## src/rtl/mips_pkg.sv

```systemverilog
// ---------------------------------------------------------------------------
// mips_pkg
//   Shared encodings for the EXE-stage multiply/divide sequencer.
//   MD_* op codes match the 2-bit op field driven by EXE:
//     00 MULTU, 01 MULT, 10 DIVU, 11 DIV
//   Bit 1 selects divide and bit 0 selects signed arithmetic.
// ---------------------------------------------------------------------------
package mips_pkg;

   localparam logic [1:0] MD_MULTU = 2'b00;
   localparam logic [1:0] MD_MULT  = 2'b01;
   localparam logic [1:0] MD_DIVU  = 2'b10;
   localparam logic [1:0] MD_DIV   = 2'b11;

   typedef enum logic [1:0] {
      MD_IDLE  = 2'b00,
      MD_RUN   = 2'b01,
      MD_FIXUP = 2'b10,
      MD_DONE  = 2'b11
   } md_state_e;

endpackage

```

## src/rtl/muldiv_step.sv

```systemverilog
// ---------------------------------------------------------------------------
// muldiv_step
//   One radix-2 iteration of the multiply/divide loop. This block is purely
//   combinational; the sequencer registers the result.
//   Ports:
//     i_acc  : {hi, lo} accumulator (2*XLEN)
//     i_opnd : multiplicand or divisor magnitude (XLEN)
//     i_div  : 0 = shift-add multiply, 1 = restoring divide
//     o_acc  : accumulator after this step
//   Multiply: the multiplier sits in lo and is consumed LSB first. The
//     partial sum is built in hi, and the carry is shifted back into hi.
//   Divide: the dividend sits in lo and is consumed MSB first. The remainder
//     sits in hi, and quotient bits shift into lo from the right.
// ---------------------------------------------------------------------------
module muldiv_step #(
   parameter int XLEN = 32
) (
   input  logic [2*XLEN-1:0] i_acc,
   input  logic [XLEN-1:0]   i_opnd,
   input  logic              i_div,
   output logic [2*XLEN-1:0] o_acc
);

   logic [XLEN-1:0]   w_hi;
   logic [XLEN-1:0]   w_lo;
   logic [XLEN:0]     w_sum;
   logic [2*XLEN-1:0] w_mul_acc;
   logic [XLEN:0]     w_trial;
   logic              w_ge;
   logic [XLEN-1:0]   w_diff;
   logic [2*XLEN-1:0] w_div_acc;

   assign w_hi = i_acc[2*XLEN-1:XLEN];
   assign w_lo = i_acc[XLEN-1:0];

   // Keep the carry out of the add so that full-range unsigned products are exact.
   assign w_sum     = {1'b0, w_hi} + {1'b0, i_opnd};
   assign w_mul_acc = w_lo[0] ? {w_sum, w_lo[XLEN-1:1]}
                              : {1'b0, w_hi, w_lo[XLEN-1:1]};

   // The shifted remainder needs XLEN+1 bits. Because rem < divisor before
   // the shift, any successful subtract fits back into XLEN bits.
   assign w_trial   = {w_hi, w_lo[XLEN-1]};
   assign w_ge      = (w_trial >= {1'b0, i_opnd});
   assign w_diff    = w_trial[XLEN-1:0] - i_opnd;
   assign w_div_acc = w_ge ? {w_diff,             w_lo[XLEN-2:0], 1'b1}
                           : {w_trial[XLEN-1:0],  w_lo[XLEN-2:0], 1'b0};

   assign o_acc = i_div ? w_div_acc : w_mul_acc;

endmodule

```

## src/rtl/exe_muldiv_seq.sv

```systemverilog
// ---------------------------------------------------------------------------
// exe_muldiv_seq
//   Iterative MULT/MULTU/DIV/DIVU sequencer beside the EXE ALU.
//   The loop works on operand magnitudes for ITER cycles. One FIXUP cycle
//   then restores the signs, and DONE pulses for one cycle.
//   Ports:
//     clk, rst     : clock and asynchronous active-low reset
//     start, op    : request and operation (MD_* encoding)
//     Val1, Val2   : rs and rt operands, captured on the accept edge
//     flush        : aborts the operation in flight (wins over start)
//     stall        : holds IF/ID/EXE while the operation is outstanding
//     busy         : high in RUN or FIXUP
//     done         : one-cycle result-valid pulse
//     hi_out       : product upper half, or remainder
//     lo_out       : product lower half, or quotient
//     div_by_zero  : set by a divide with a zero divisor; cleared by the
//                    next accepted operation
// ---------------------------------------------------------------------------
module exe_muldiv_seq
   import mips_pkg::*;
#(
   parameter int XLEN = 32,
   parameter int ITER = XLEN
) (
   input  logic            clk,
   input  logic            rst,
   input  logic            start,
   input  logic [1:0]      op,
   input  logic [XLEN-1:0] Val1,
   input  logic [XLEN-1:0] Val2,
   input  logic            flush,
   output logic            stall,
   output logic            busy,
   output logic            done,
   output logic [XLEN-1:0] hi_out,
   output logic [XLEN-1:0] lo_out,
   output logic            div_by_zero
);

   localparam int             CW       = (ITER > 1) ? $clog2(ITER) : 1;
   localparam logic [CW-1:0]  CNT_LOAD = CW'(ITER - 1);

   md_state_e         r_state;
   logic [1:0]        r_op;
   logic              r_s1;
   logic              r_s2;
   logic [XLEN-1:0]   r_opnd;
   logic [2*XLEN-1:0] r_acc;
   logic [CW-1:0]     r_cnt;
   logic [XLEN-1:0]   r_hi;
   logic [XLEN-1:0]   r_lo;
   logic              r_done;
   logic              r_dbz;

   logic              w_accept;
   logic              w_s1;
   logic              w_s2;
   logic [XLEN-1:0]   w_abs1;
   logic [XLEN-1:0]   w_abs2;
   logic              w_div0;
   logic [2*XLEN-1:0] w_step_acc;
   logic [2*XLEN-1:0] w_prod;
   logic [XLEN-1:0]   w_quot;
   logic [XLEN-1:0]   w_rem;
   logic [XLEN-1:0]   w_fix_hi;
   logic [XLEN-1:0]   w_fix_lo;

   assign w_accept = start && !flush && (r_state == MD_IDLE || r_state == MD_DONE);

   // Signs are captured only for signed ops, so FIXUP does not need to
   // check op again to leave unsigned results alone.
   assign w_s1   = op[0] & Val1[XLEN-1];
   assign w_s2   = op[0] & Val2[XLEN-1];
   // The magnitude is read back as unsigned, so 0x80000000 stays exact.
   assign w_abs1 = w_s1 ? -Val1 : Val1;
   assign w_abs2 = w_s2 ? -Val2 : Val2;
   assign w_div0 = op[1] && (Val2 == '0);

   muldiv_step #(.XLEN(XLEN)) u_step (
      .i_acc  (r_acc),
      .i_opnd (r_opnd),
      .i_div  (r_op[1]),
      .o_acc  (w_step_acc)
   );

   // Sign restoration. The remainder follows the dividend. The quotient
   // of MIN / -1 wraps back to MIN, which is the architected result.
   assign w_prod = (r_op == MD_MULT && (r_s1 ^ r_s2)) ? -r_acc : r_acc;
   assign w_quot = (r_op == MD_DIV && (r_s1 ^ r_s2)) ? -r_acc[XLEN-1:0]
                                                    : r_acc[XLEN-1:0];
   assign w_rem  = (r_op == MD_DIV && r_s1) ? -r_acc[2*XLEN-1:XLEN]
                                           : r_acc[2*XLEN-1:XLEN];

   assign w_fix_hi = r_op[1] ? w_rem  : w_prod[2*XLEN-1:XLEN];
   assign w_fix_lo = r_op[1] ? w_quot : w_prod[XLEN-1:0];

   always_ff @(posedge clk or negedge rst) begin
      if (!rst) begin
         r_state <= MD_IDLE;
         r_op    <= MD_MULTU;
         r_s1    <= 1'b0;
         r_s2    <= 1'b0;
         r_opnd  <= '0;
         r_acc   <= '0;
         r_cnt   <= '0;
         r_hi    <= '0;
         r_lo    <= '0;
         r_done  <= 1'b0;
         r_dbz   <= 1'b0;
      end else if (flush) begin
         // Abort the operation in flight. The architected HI/LO and the
         // divide-by-zero flag keep their values.
         r_state <= MD_IDLE;
         r_cnt   <= '0;
         r_done  <= 1'b0;
      end else begin
         r_done <= 1'b0;
         unique case (r_state)
            MD_IDLE, MD_DONE: begin
               if (start) begin
                  r_op <= op;
                  if (w_div0) begin
                     r_hi    <= Val1;
                     r_lo    <= '1;
                     r_dbz   <= 1'b1;
                     r_done  <= 1'b1;
                     r_state <= MD_DONE;
                  end else begin
                     r_s1    <= w_s1;
                     r_s2    <= w_s2;
                     r_opnd  <= w_abs2;
                     r_acc   <= {{XLEN{1'b0}}, w_abs1};
                     r_cnt   <= CNT_LOAD;
                     r_dbz   <= 1'b0;
                     r_state <= MD_RUN;
                  end
               end else begin
                  r_state <= MD_IDLE;
               end
            end
            MD_RUN: begin
               r_acc <= w_step_acc;
               if (r_cnt == '0) begin
                  r_state <= MD_FIXUP;
               end else begin
                  r_cnt <= r_cnt - 1'b1;
               end
            end
            MD_FIXUP: begin
               r_hi    <= w_fix_hi;
               r_lo    <= w_fix_lo;
               r_done  <= 1'b1;
               r_state <= MD_DONE;
            end
            default: r_state <= MD_IDLE;
         endcase
      end
   end

   // The accept term makes stall rise in the issuing cycle itself.
   assign stall       = (r_state == MD_RUN) || (r_state == MD_FIXUP) || w_accept;
   assign busy        = (r_state == MD_RUN) || (r_state == MD_FIXUP);
   assign done        = r_done;
   assign hi_out      = r_hi;
   assign lo_out      = r_lo;
   assign div_by_zero = r_dbz;

endmodule

```

## config.mk

```make
export PLATFORM = asap7
export DESIGN_NAME = exe_muldiv_seq
export DESIGN_NICKNAME = d
export VERILOG_FILES = /design/src/rtl/mips_pkg.sv /design/src/rtl/muldiv_step.sv /design/src/rtl/exe_muldiv_seq.sv
export SDC_FILE = /design/constraint.sdc
export NUM_CORES = 1
export LEC_CHECK = 0
export BUFFER_PORTS_ARGS = -buffer_cell BUFx2_ASAP7_75t_R
export CORE_MARGIN = 3
export CORE_UTILIZATION = 55
export CORNER = TC
export DETAILED_ROUTE_END_ITERATION = 8
export HOLD_SLACK_MARGIN = 8.0
export PLACE_DENSITY = 0.78
export SETUP_SLACK_MARGIN = 10.0
export SLEW_MARGIN = 40
export SYNTH_ARGS = -nofsm -noshare
export SYNTH_HDL_FRONTEND = slang
export SYNTH_SLANG_ARGS = --single-unit
```

## constraint.sdc

```tcl
# times in ps, capacitances in fF
create_clock -name clk -period 560 [get_ports clk]
set_clock_uncertainty 10 [all_clocks]
set_input_delay 112 -clock clk [delete_from_list [all_inputs] [get_ports clk]]
set_output_delay 112 -clock clk [all_outputs]
set_load 0.5 [all_outputs]
```

======== Word level (Yosys, flattened, before mapping) ========
Cells that the tools add are included.
cells by class
  bitwise operators ....................... 5
  reductions and logical operators ........ 22
  equal/unequal tests ..................... 12
  magnitude comparators ................... 1
  $add $sub $neg .......................... 8
  muxes and demuxes ....................... 33
operators with widths
  cell                 count
  $mux 64              6
  $mux 32              10
  $neg 32->32          4
  $pmux 32 s2          2
  $pmux 64 s2          1
  $neg 64->64          1
  $add 32x32->33       1
  $ge 33x32->1         1
  $logic_not 32->1     1
  $sub 32x32->32       1
  $mux 5               4
  $reduce_and 4->1     4
  $ne 3x3->1 const B   4
  $pmux 5 s2           1
  $mux 2               4
  $eq 2x2->1 const B   3
  $logic_and 1x1->1    6
  $ne 2x2->1 const B   3
  $pmux 2 s3           1
  $logic_not 5->1      1
  $sub 5x1->5 const B  1
  $eq 2x1->1 const B   2
  $reduce_bool 2->1    2
  $logic_or 1x1->1     3
  10 further kinds     14
word-level totals
  output and inout bits ................... 68
  word-level logic and storage cells ...... 92
  register bits after elaboration ......... 173

======== Logic depth before layout (Yosys ltp) ========
Gate-level depths: netlist of run 1.
  depth in word-level cells ............... 6
  mapped depth ............................ 13
  mapped depth without buffers ............ 12

======== Modules after synthesis ========
A second synthesis of run 1 with hierarchy kept.
second synthesis, totals
  cell total of the unflattened synthesis .. 2372
  area total of the unflattened synthesis .. 287.401 µm²
modules (own cells, without submodules)
  module          sequential area each (µm²)  area an instance (µm²)  cells each  instances
  exe_muldiv_seq  65.581                      173.473                 1317        1
  muldiv_step     0.000                       113.928                 1055        1

======== Least setup slack after synthesis of run 1 ========
No wires, ideal clock.
  path type ............................... input-to-reg
  start ................................... input port Val2[4]
  end ..................................... register r_lo[0] (netlist: lo_out[0])
  buffers on the path ..................... 3
  required time ........................... 521.5 ps
  setup slack ............................. -14.3 ps
  stages .................................. 11
  arrival time ............................ 535.8 ps
  cell sequence ........................... OR5x1 OR4x1 OR3x1 OR5x1 OR4x1 MAJx2 OR2x2 BUFx6f BUFx2 BUFx3 AOI22x1
on the way
  word-level cells in the longest chain between the ends .. 4
RTL lines
  item                        RTL line               text
  start, declared             exe_muldiv_seq.sv:30   input logic [XLEN-1:0] Val2,
  $logic_not 32->1            exe_muldiv_seq.sv:77   assign w_div0 = op[1] && (Val2 == '0);
  $logic_and 1x1->1           exe_muldiv_seq.sv:77
  $ne 2x2->1 (no line)        -
  $reduce_and 4->1 (no line)  -
  end signal, assigned        exe_muldiv_seq.sv:151  r_lo <= w_fix_lo;
  end, declared               exe_muldiv_seq.sv:51   logic [XLEN-1:0] r_lo;
Every way passes these cells.
A chain may end at the register's enable or synchronous reset.

======== Final worst setup path of run 1 ========
  start ................................... register r_acc[40]
  end ..................................... register r_acc[38]
on the way
  word-level cells in the longest chain between the ends .. 4
RTL lines
  item                    RTL line               text
  start, declared         exe_muldiv_seq.sv:48   logic [2*XLEN-1:0] r_acc;
  start signal, assigned  exe_muldiv_seq.sv:132  r_acc <= {{XLEN{1'b0}}, w_abs1};
  start signal, assigned  exe_muldiv_seq.sv:142  r_acc <= w_step_acc;
  $ge 33x32->1            muldiv_step.sv:44      assign w_ge = (w_trial >= {1'b0, i_opnd});
  $mux 64                 muldiv_step.sv:46      assign w_div_acc = w_ge ? {w_diff, w_lo[XLEN-2:0], 1'b1}
  $mux 64                 muldiv_step.sv:49      assign o_acc = i_div ? w_div_acc : w_mul_acc;
  $pmux 64 s2             exe_muldiv_seq.sv:118  unique case (r_state)
Every way passes these cells.

==> flow_summary.ini, run 1 <==
[global_route]
grtUsageTotal_pct = 11.1
grt_pass1_wl_mm = 11.1
grt-ovfl-total = 0
grt_pass1_vias = 19400
grt_max_degree = 75

[critical_path]
cp_common_cell = AND2x2
crit_end = r_acc[38]
r2r-end = r_acc[38]
startpoint = r_acc[40]
reg2reg_slack_ps = 41
cp_data_required_time_ps = 623
ff2ff_path_depth = 11
crit_arrival_ps = 582
cp_num_cells = 11
cpMaxStageDelayCell = DFFASRHQNx1
worstPathCellList = INVx1, AND2x2, MAJx2, AO221x1, OR4x1, OA22x2, AO21x1, BUFx3, AND2x2, XNOR2x2, AO222x2
cp_max_fo = 23
r2r-start = r_acc[40]
critPathLaunchType = register
cpLargestDelayFamily = compound AO/OA/AOI/OAI gates
path_buf_inv = 2
critical_path_class = reg2reg
end_kind = register
crit_path_max_incr_delay_ps = 88

[synthesis]
synth_cells = 2173
synthesis.area_um2 = 269
async_flop_share_pct = 100
ys_types = 43
synth_warnings = 1
ys_ff_latch = 173
yosysSeqAreaShare_pct = 24.4
synth-main-ff-cell = DFFASRHQNx1
synth_top_area_share_pct = 24.4
synth_area_per_cell_um2 = 0.124
synthTopCellsByArea = DFFASRHQNx1, XNOR2x2, OA21x2
synth_top_cell_by_area = DFFASRHQNx1

[timing]
setup_viol = 0
rsz0062_at_grt = false
hold_violations = 0
fmax_mhz = 1930
slew_violations = 0
holdWs_ps = 17.3
period_minus_slack_ps = 519
relSlewSlack_pct = 44.1
worstMarginPinSlew_ps = 179
setup_tns_ps = 0
finalWorstSetupSlack_ps = 41.0
fin_crit_sh_pct = 92.7

[layout]
n_antenna_cell = 0
mostFrequentLayoutCell = XNOR2x2
postLayoutCellArea_um2 = 300
utilization_pct = 62.2
nNetsFinal = 2534
area_growth_pct = 11.6
layout-drive-gt1-share_pct = 46.4
final_cell_mix = XNOR2x2, AO21x1, AND2x2, OA21x2
stdcell_count = 2636

[clock_network]
hold_buffers = 0
insertion_delay_ps = 89
cts_buffers = 17
clk_pin_slew_ps = 15
clock_sinks = 173
clockBufferDepth = 2
cts_tree = built
cts_max_level = 4
cts_setup_buffers = 0
cts_resized = 0
root_buffer = BUFx8

[detailed_routing]
drcViolationCount = 0
first_pass_iters = 4
avgRoutedWirePerCell_um = 2.86
via_per_inst = 8.48
drtIter0Drc = 576
ant_nets = 0
wl_mm = 7.55
via_count = 22400

[place]
pre_cts_ws_ps = -25.8
dp_cells = 2605
gp_congestion = 0.625
placed_area_um2 = 292
io_buffers = 137
dp_hpwl_mm = 6.03

[die]
die_w_um = 28.1
start_util_pct = 55.7
coreArea_um2 = 483
dieHeight_um = 28.1
die_area_um2 = 791
design.portCount = 138
rows = 81

[power_and_ir_drop]
p_leak_nw = 240
clkPwrFrac_pct = 9.1
vdd.ir_drop.worst_uv = 6500
combPwrFrac_pct = 73.2
p_int_mw = 2.57
p_per_area_nw_per_um2 = 15100
netSwitchingFraction_pct = 43.4
power_mw = 4.53
p_sw_mw = 1.96
pwr-share-seq_pct = 17.7

[run]
cap_violations = 0

[outcome]
status = finished, final reports clean

[min_path]
hp-class = in2async
[registers in the layout, indices dropped and copies added (netlist names)]
register,flops
r_s1,1
r_cnt,5
div_by_zero,1
r_opnd,32
r_acc,64
r_state,2
lo_out,32
done,1
hi_out,32
r_s2,1
r_op,2
[how the worst min path moves through the flow]
stage | depth (start not counted) | end | slack, ps
floorplan | 1 | r_cnt[4] | 45
global placement | 1 | lo_out[11] | 47
detailed placement | 1 | r_cnt[4] | 48
CTS | 1 | r_opnd[28] | 15
global route | 1 | r_opnd[28] | 14
finish | 1 | r_opnd[28] | 17
[kinds of logic (layout without fill, tap and decap cells)]
group           Yosys count  after routing  synth area share (%)
compound gates          644            644                  26.4
buf+inv                 333            462                  7.25
flops                   173            173                  24.4
fa+ha+maj                36             36                  1.81
simple gates            720            720                  24.3
xor+xnor                266            266                  15.9
other cells               1            173                0.0163
[cells in the mapped netlist (all sizes together), types with 5 or more instances]
library cell,count
AND4,45
XOR2,64
AO32,17
NOR2,24
AOI22,14
OR3,101
BUF,163
DFFASRHQN,173
OR4,30
AO211,7
INV,170
AND2,181
AO222,8
NOR3,5
XNOR2,202
AOI211,8
AOI21,35
AND5,14
OA211,92
AO21,196
OR5,12
NAND2,146
OR2,71
AO221,23
MAJ,34
OA22,9
AND3,88
AO22,12
OA21,178
OAI21,34
[area by class of cell]
class	instances	area, um2
Clock buffer	17	5.31
Clock inverter	14	2.92
Fill cell	2545	183
Inverter	170	7.48
Multi-Input combinational cell	1666	184
Sequential cell	173	65.6
Tap cell	162	4.72
Tie cell	173	7.57
Timing Repair Buffer	261	22.8
[power by group through the flow]
stage                     sequential, mW  combinational [mW]  clock (mW)
after floorplan                    0.715                2.85           0
after global placement             0.801                3.23           0
after detailed placement           0.805                3.27           0
after CTS                          0.797                3.28       0.412
after global routing               0.811                3.42       0.424
final                              0.801                3.32       0.411
[routing by layer]
layer	wire length (um)	global-route usage (%)	up-vias
M7	0	0	-
M4	1220	3.80	174
M5	233	2.58	2
M2	2470	25.1	12200
M6	1	0	0
M3	3630	22.2	2000
M1	-	-	7965
[worst register-to-register path: stages (launching register included)]
cell and delay, ps:
DFFASRHQNx1 88, INVx1 35, AND2x2 33, MAJx2 31, AO221x1 44, OR4x1 44
OA22x2 36, AO21x1 30, BUFx3 33, AND2x2 58, XNOR2x2 26, AO222x2 42
No activity file was read; power rests on OpenSTA's default activity.
==> inputs of run 2 (changes only) <==
- ABC_AREA: not set -> 1
==> flow_summary.ini, run 2 <==
[outcome]
status = finished, final reports clean

[clock_network]
clk_pin_slew_ps = 15
cts_setup_buffers = 0
hold_buffers = 0
cts_resized = 0
cts_max_level = 4
cts_buffers = 17
cts_tree = built
clock_sinks = 173
insertion_delay_ps = 92
clockBufferDepth = 2
root_buffer = BUFx8

[critical_path]
cpLargestDelayFamily = compound AO/OA/AOI/OAI gates
crit_arrival_ps = 540
worstPathCellList = INVx2, NAND2x1, OAI21x1, INVx1, OAI21x1, AOI21x1, OAI21x1, AOI21x1, BUFx6f, OAI21x1, AOI21x1, OAI21x1, AOI21x1
cp_num_cells = 13
critical_path_class = reg2reg
cp_common_cell = OAI21x1
path_buf_inv = 3
cp_max_fo = 37
ff2ff_path_depth = 13
critPathLaunchType = register
cp_data_required_time_ps = 610
cpMaxStageDelayCell = DFFASRHQNx1
crit_path_max_incr_delay_ps = 103
end_kind = register

[synthesis]
synthesis.area_um2 = 308
yosys-top-cells-count = INVx1, NOR2x1, NAND2x1, AOI21x1, OAI21x1
synth_warnings = 1
ys_types = 46
synthTopCellsByArea = DFFASRHQNx1, AOI21x1, NOR2x1
yosysSeqAreaShare_pct = 21.3
synth_cells = 2711
ys_ff_latch = 173
synth_top_area_share_pct = 21.3
synth-main-ff-cell = DFFASRHQNx1
synth_most_common_cell = INVx1
synth_top_cell_by_area = DFFASRHQNx1
async_flop_share_pct = 100
synth_area_per_cell_um2 = 0.114

[layout]
largest-register = r_acc
layout-drive-gt1-share_pct = 22.9
mostFrequentLayoutCell = INVx1
nNetsFinal = 3019
largest_register_ffs = 64
final_cell_mix = INVx1, NOR2x1, NAND2x1, AOI21x1, OAI21x1
area_growth_pct = 7.71
n_antenna_cell = 0

[detailed_routing]
first_pass_iters = 6
avgRoutedWirePerCell_um = 2.53
ant_nets = 0
via_count = 24100
drcViolationCount = 0
wl_mm = 7.93
via_per_inst = 7.71
drtIter0Drc = 438

[die]
die_area_um2 = 880
rows = 86
design.portCount = 138
coreArea_um2 = 548
start_util_pct = 56.2
dieHeight_um = 29.7
die_w_um = 29.7

[run]
cap_violations = 0

[global_route]
grtUsageTotal_pct = 10.6
grt_pass1_wl_mm = 12.0
grt_max_degree = 81
grt-ovfl-total = 0
grt_pass1_vias = 21700

[power_and_ir_drop]
p_per_area_nw_per_um2 = 16600
power_mw = 5.50
p_leak_nw = 233
vdd.ir_drop.worst_uv = 5180

[min_path]
hp-class = in2async

[timing]
worstMarginPinSlew_ps = 177
relSlewSlack_pct = 44.7
fin_crit_sh_pct = 87.6
hold_violations = 0
rsz0062_at_grt = false
fmax_mhz = 2040
setup_viol = 0
period_minus_slack_ps = 490
setup_tns_ps = 0
slew_violations = 0

[place]
dp_hpwl_mm = 6.52
gp_congestion = 0.624
io_buffers = 137
run 2: cell count changes after synthesis, sizes merged, moves of 89 or more:
cell   change
XNOR2    -157
OAI21    +200
NOR2     +326
OA211     -89
AOI21    +242
NAND2    +152
INV      +215
run 2: routing by layer:
layer	GRT usage [%]	wire, um	up-vias	share of wire [%]
M5	2.76	270	0	3.4
M4	3.46	1110	171	14
M7	0	0	-	0
M1	-	-	9032	-
M2	23.3	2630	13200	33
M3	21.9	3910	1735	49
M6	0	0	0	0
run 2: path summary, 6_finish.rpt:
path	start	to	slack [ps]
min in group clk	op[1]	r_op[1]	39
setup / recovery	r_acc[34]	r_acc[37]	70
max in group asynchronous	rst	r_cnt[4]	392
hold reg to reg	lo_out[13]	lo_out[13]	47
setup reg to reg	r_acc[34]	r_acc[37]	70
hold / removal	rst	hi_out[16]	14
run 2: report_power, final:
part	leakage [nW]	internal, mW	switching (mW)	total, mW
Sequential	30.6	0.620	0.309	0.928
Clock	10.6	0.225	0.182	0.407
Combinational	192	1.73	2.44	4.17
Total	233	2.57	2.93	5.50
run 2: kinds of logic (layout without fill, tap and decap cells):
family,after synthesis,in the layout,synth area share (%)
compound gates,858,858,30.2
xor+xnor,181,181,9.43
fa+ha+maj,8,8,0.388
buf+inv,543,620,10.3
flops,173,173,21.3
other cells,1,173,0.0142
simple gates,947,947,28.4
run 2: worst reg2reg max path: stages (launching register included):
cell         delay [ps]
DFFASRHQNx1         103
INVx2                41
NAND2x1              33
OAI21x1              22
INVx1                18
OAI21x1              21
AOI21x1              37
OAI21x1              27
AOI21x1              22
BUFx6f               36
OAI21x1              48
AOI21x1              19
OAI21x1              14
AOI21x1              16
run 2: cell type report:
class / count / area [um2]
Multi-Input combinational cell: 1994 / 211
Clock buffer: 18 / 5.51
Inverter: 385 / 17.1
Sequential cell: 173 / 65.6
Tap cell: 172 / 5.02
Tie cell: 173 / 7.57
Fill cell: 2912 / 216
Clock inverter: 14 / 2.29
Timing Repair Buffer: 203 / 17.9
run 2: stage by stage:
step | instances | hold slack, ps | setup slack, ps | instance area, um2 | util, %
after global routing | 3132 | 9.14 | 61.0 | 332 | 60.6
after floorplan | 2883 | 45.4 | 137 | 316 | -
after detailed placement | 3099 | 48.0 | 53.7 | 324 | 59.1
final | 3132 | 14.1 | 69.5 | 332 | 60.6
after global placement | 3095 | 47.6 | 59.2 | 322 | 58.8
after CTS | 3131 | 8.81 | 88.4 | 331 | 60.5
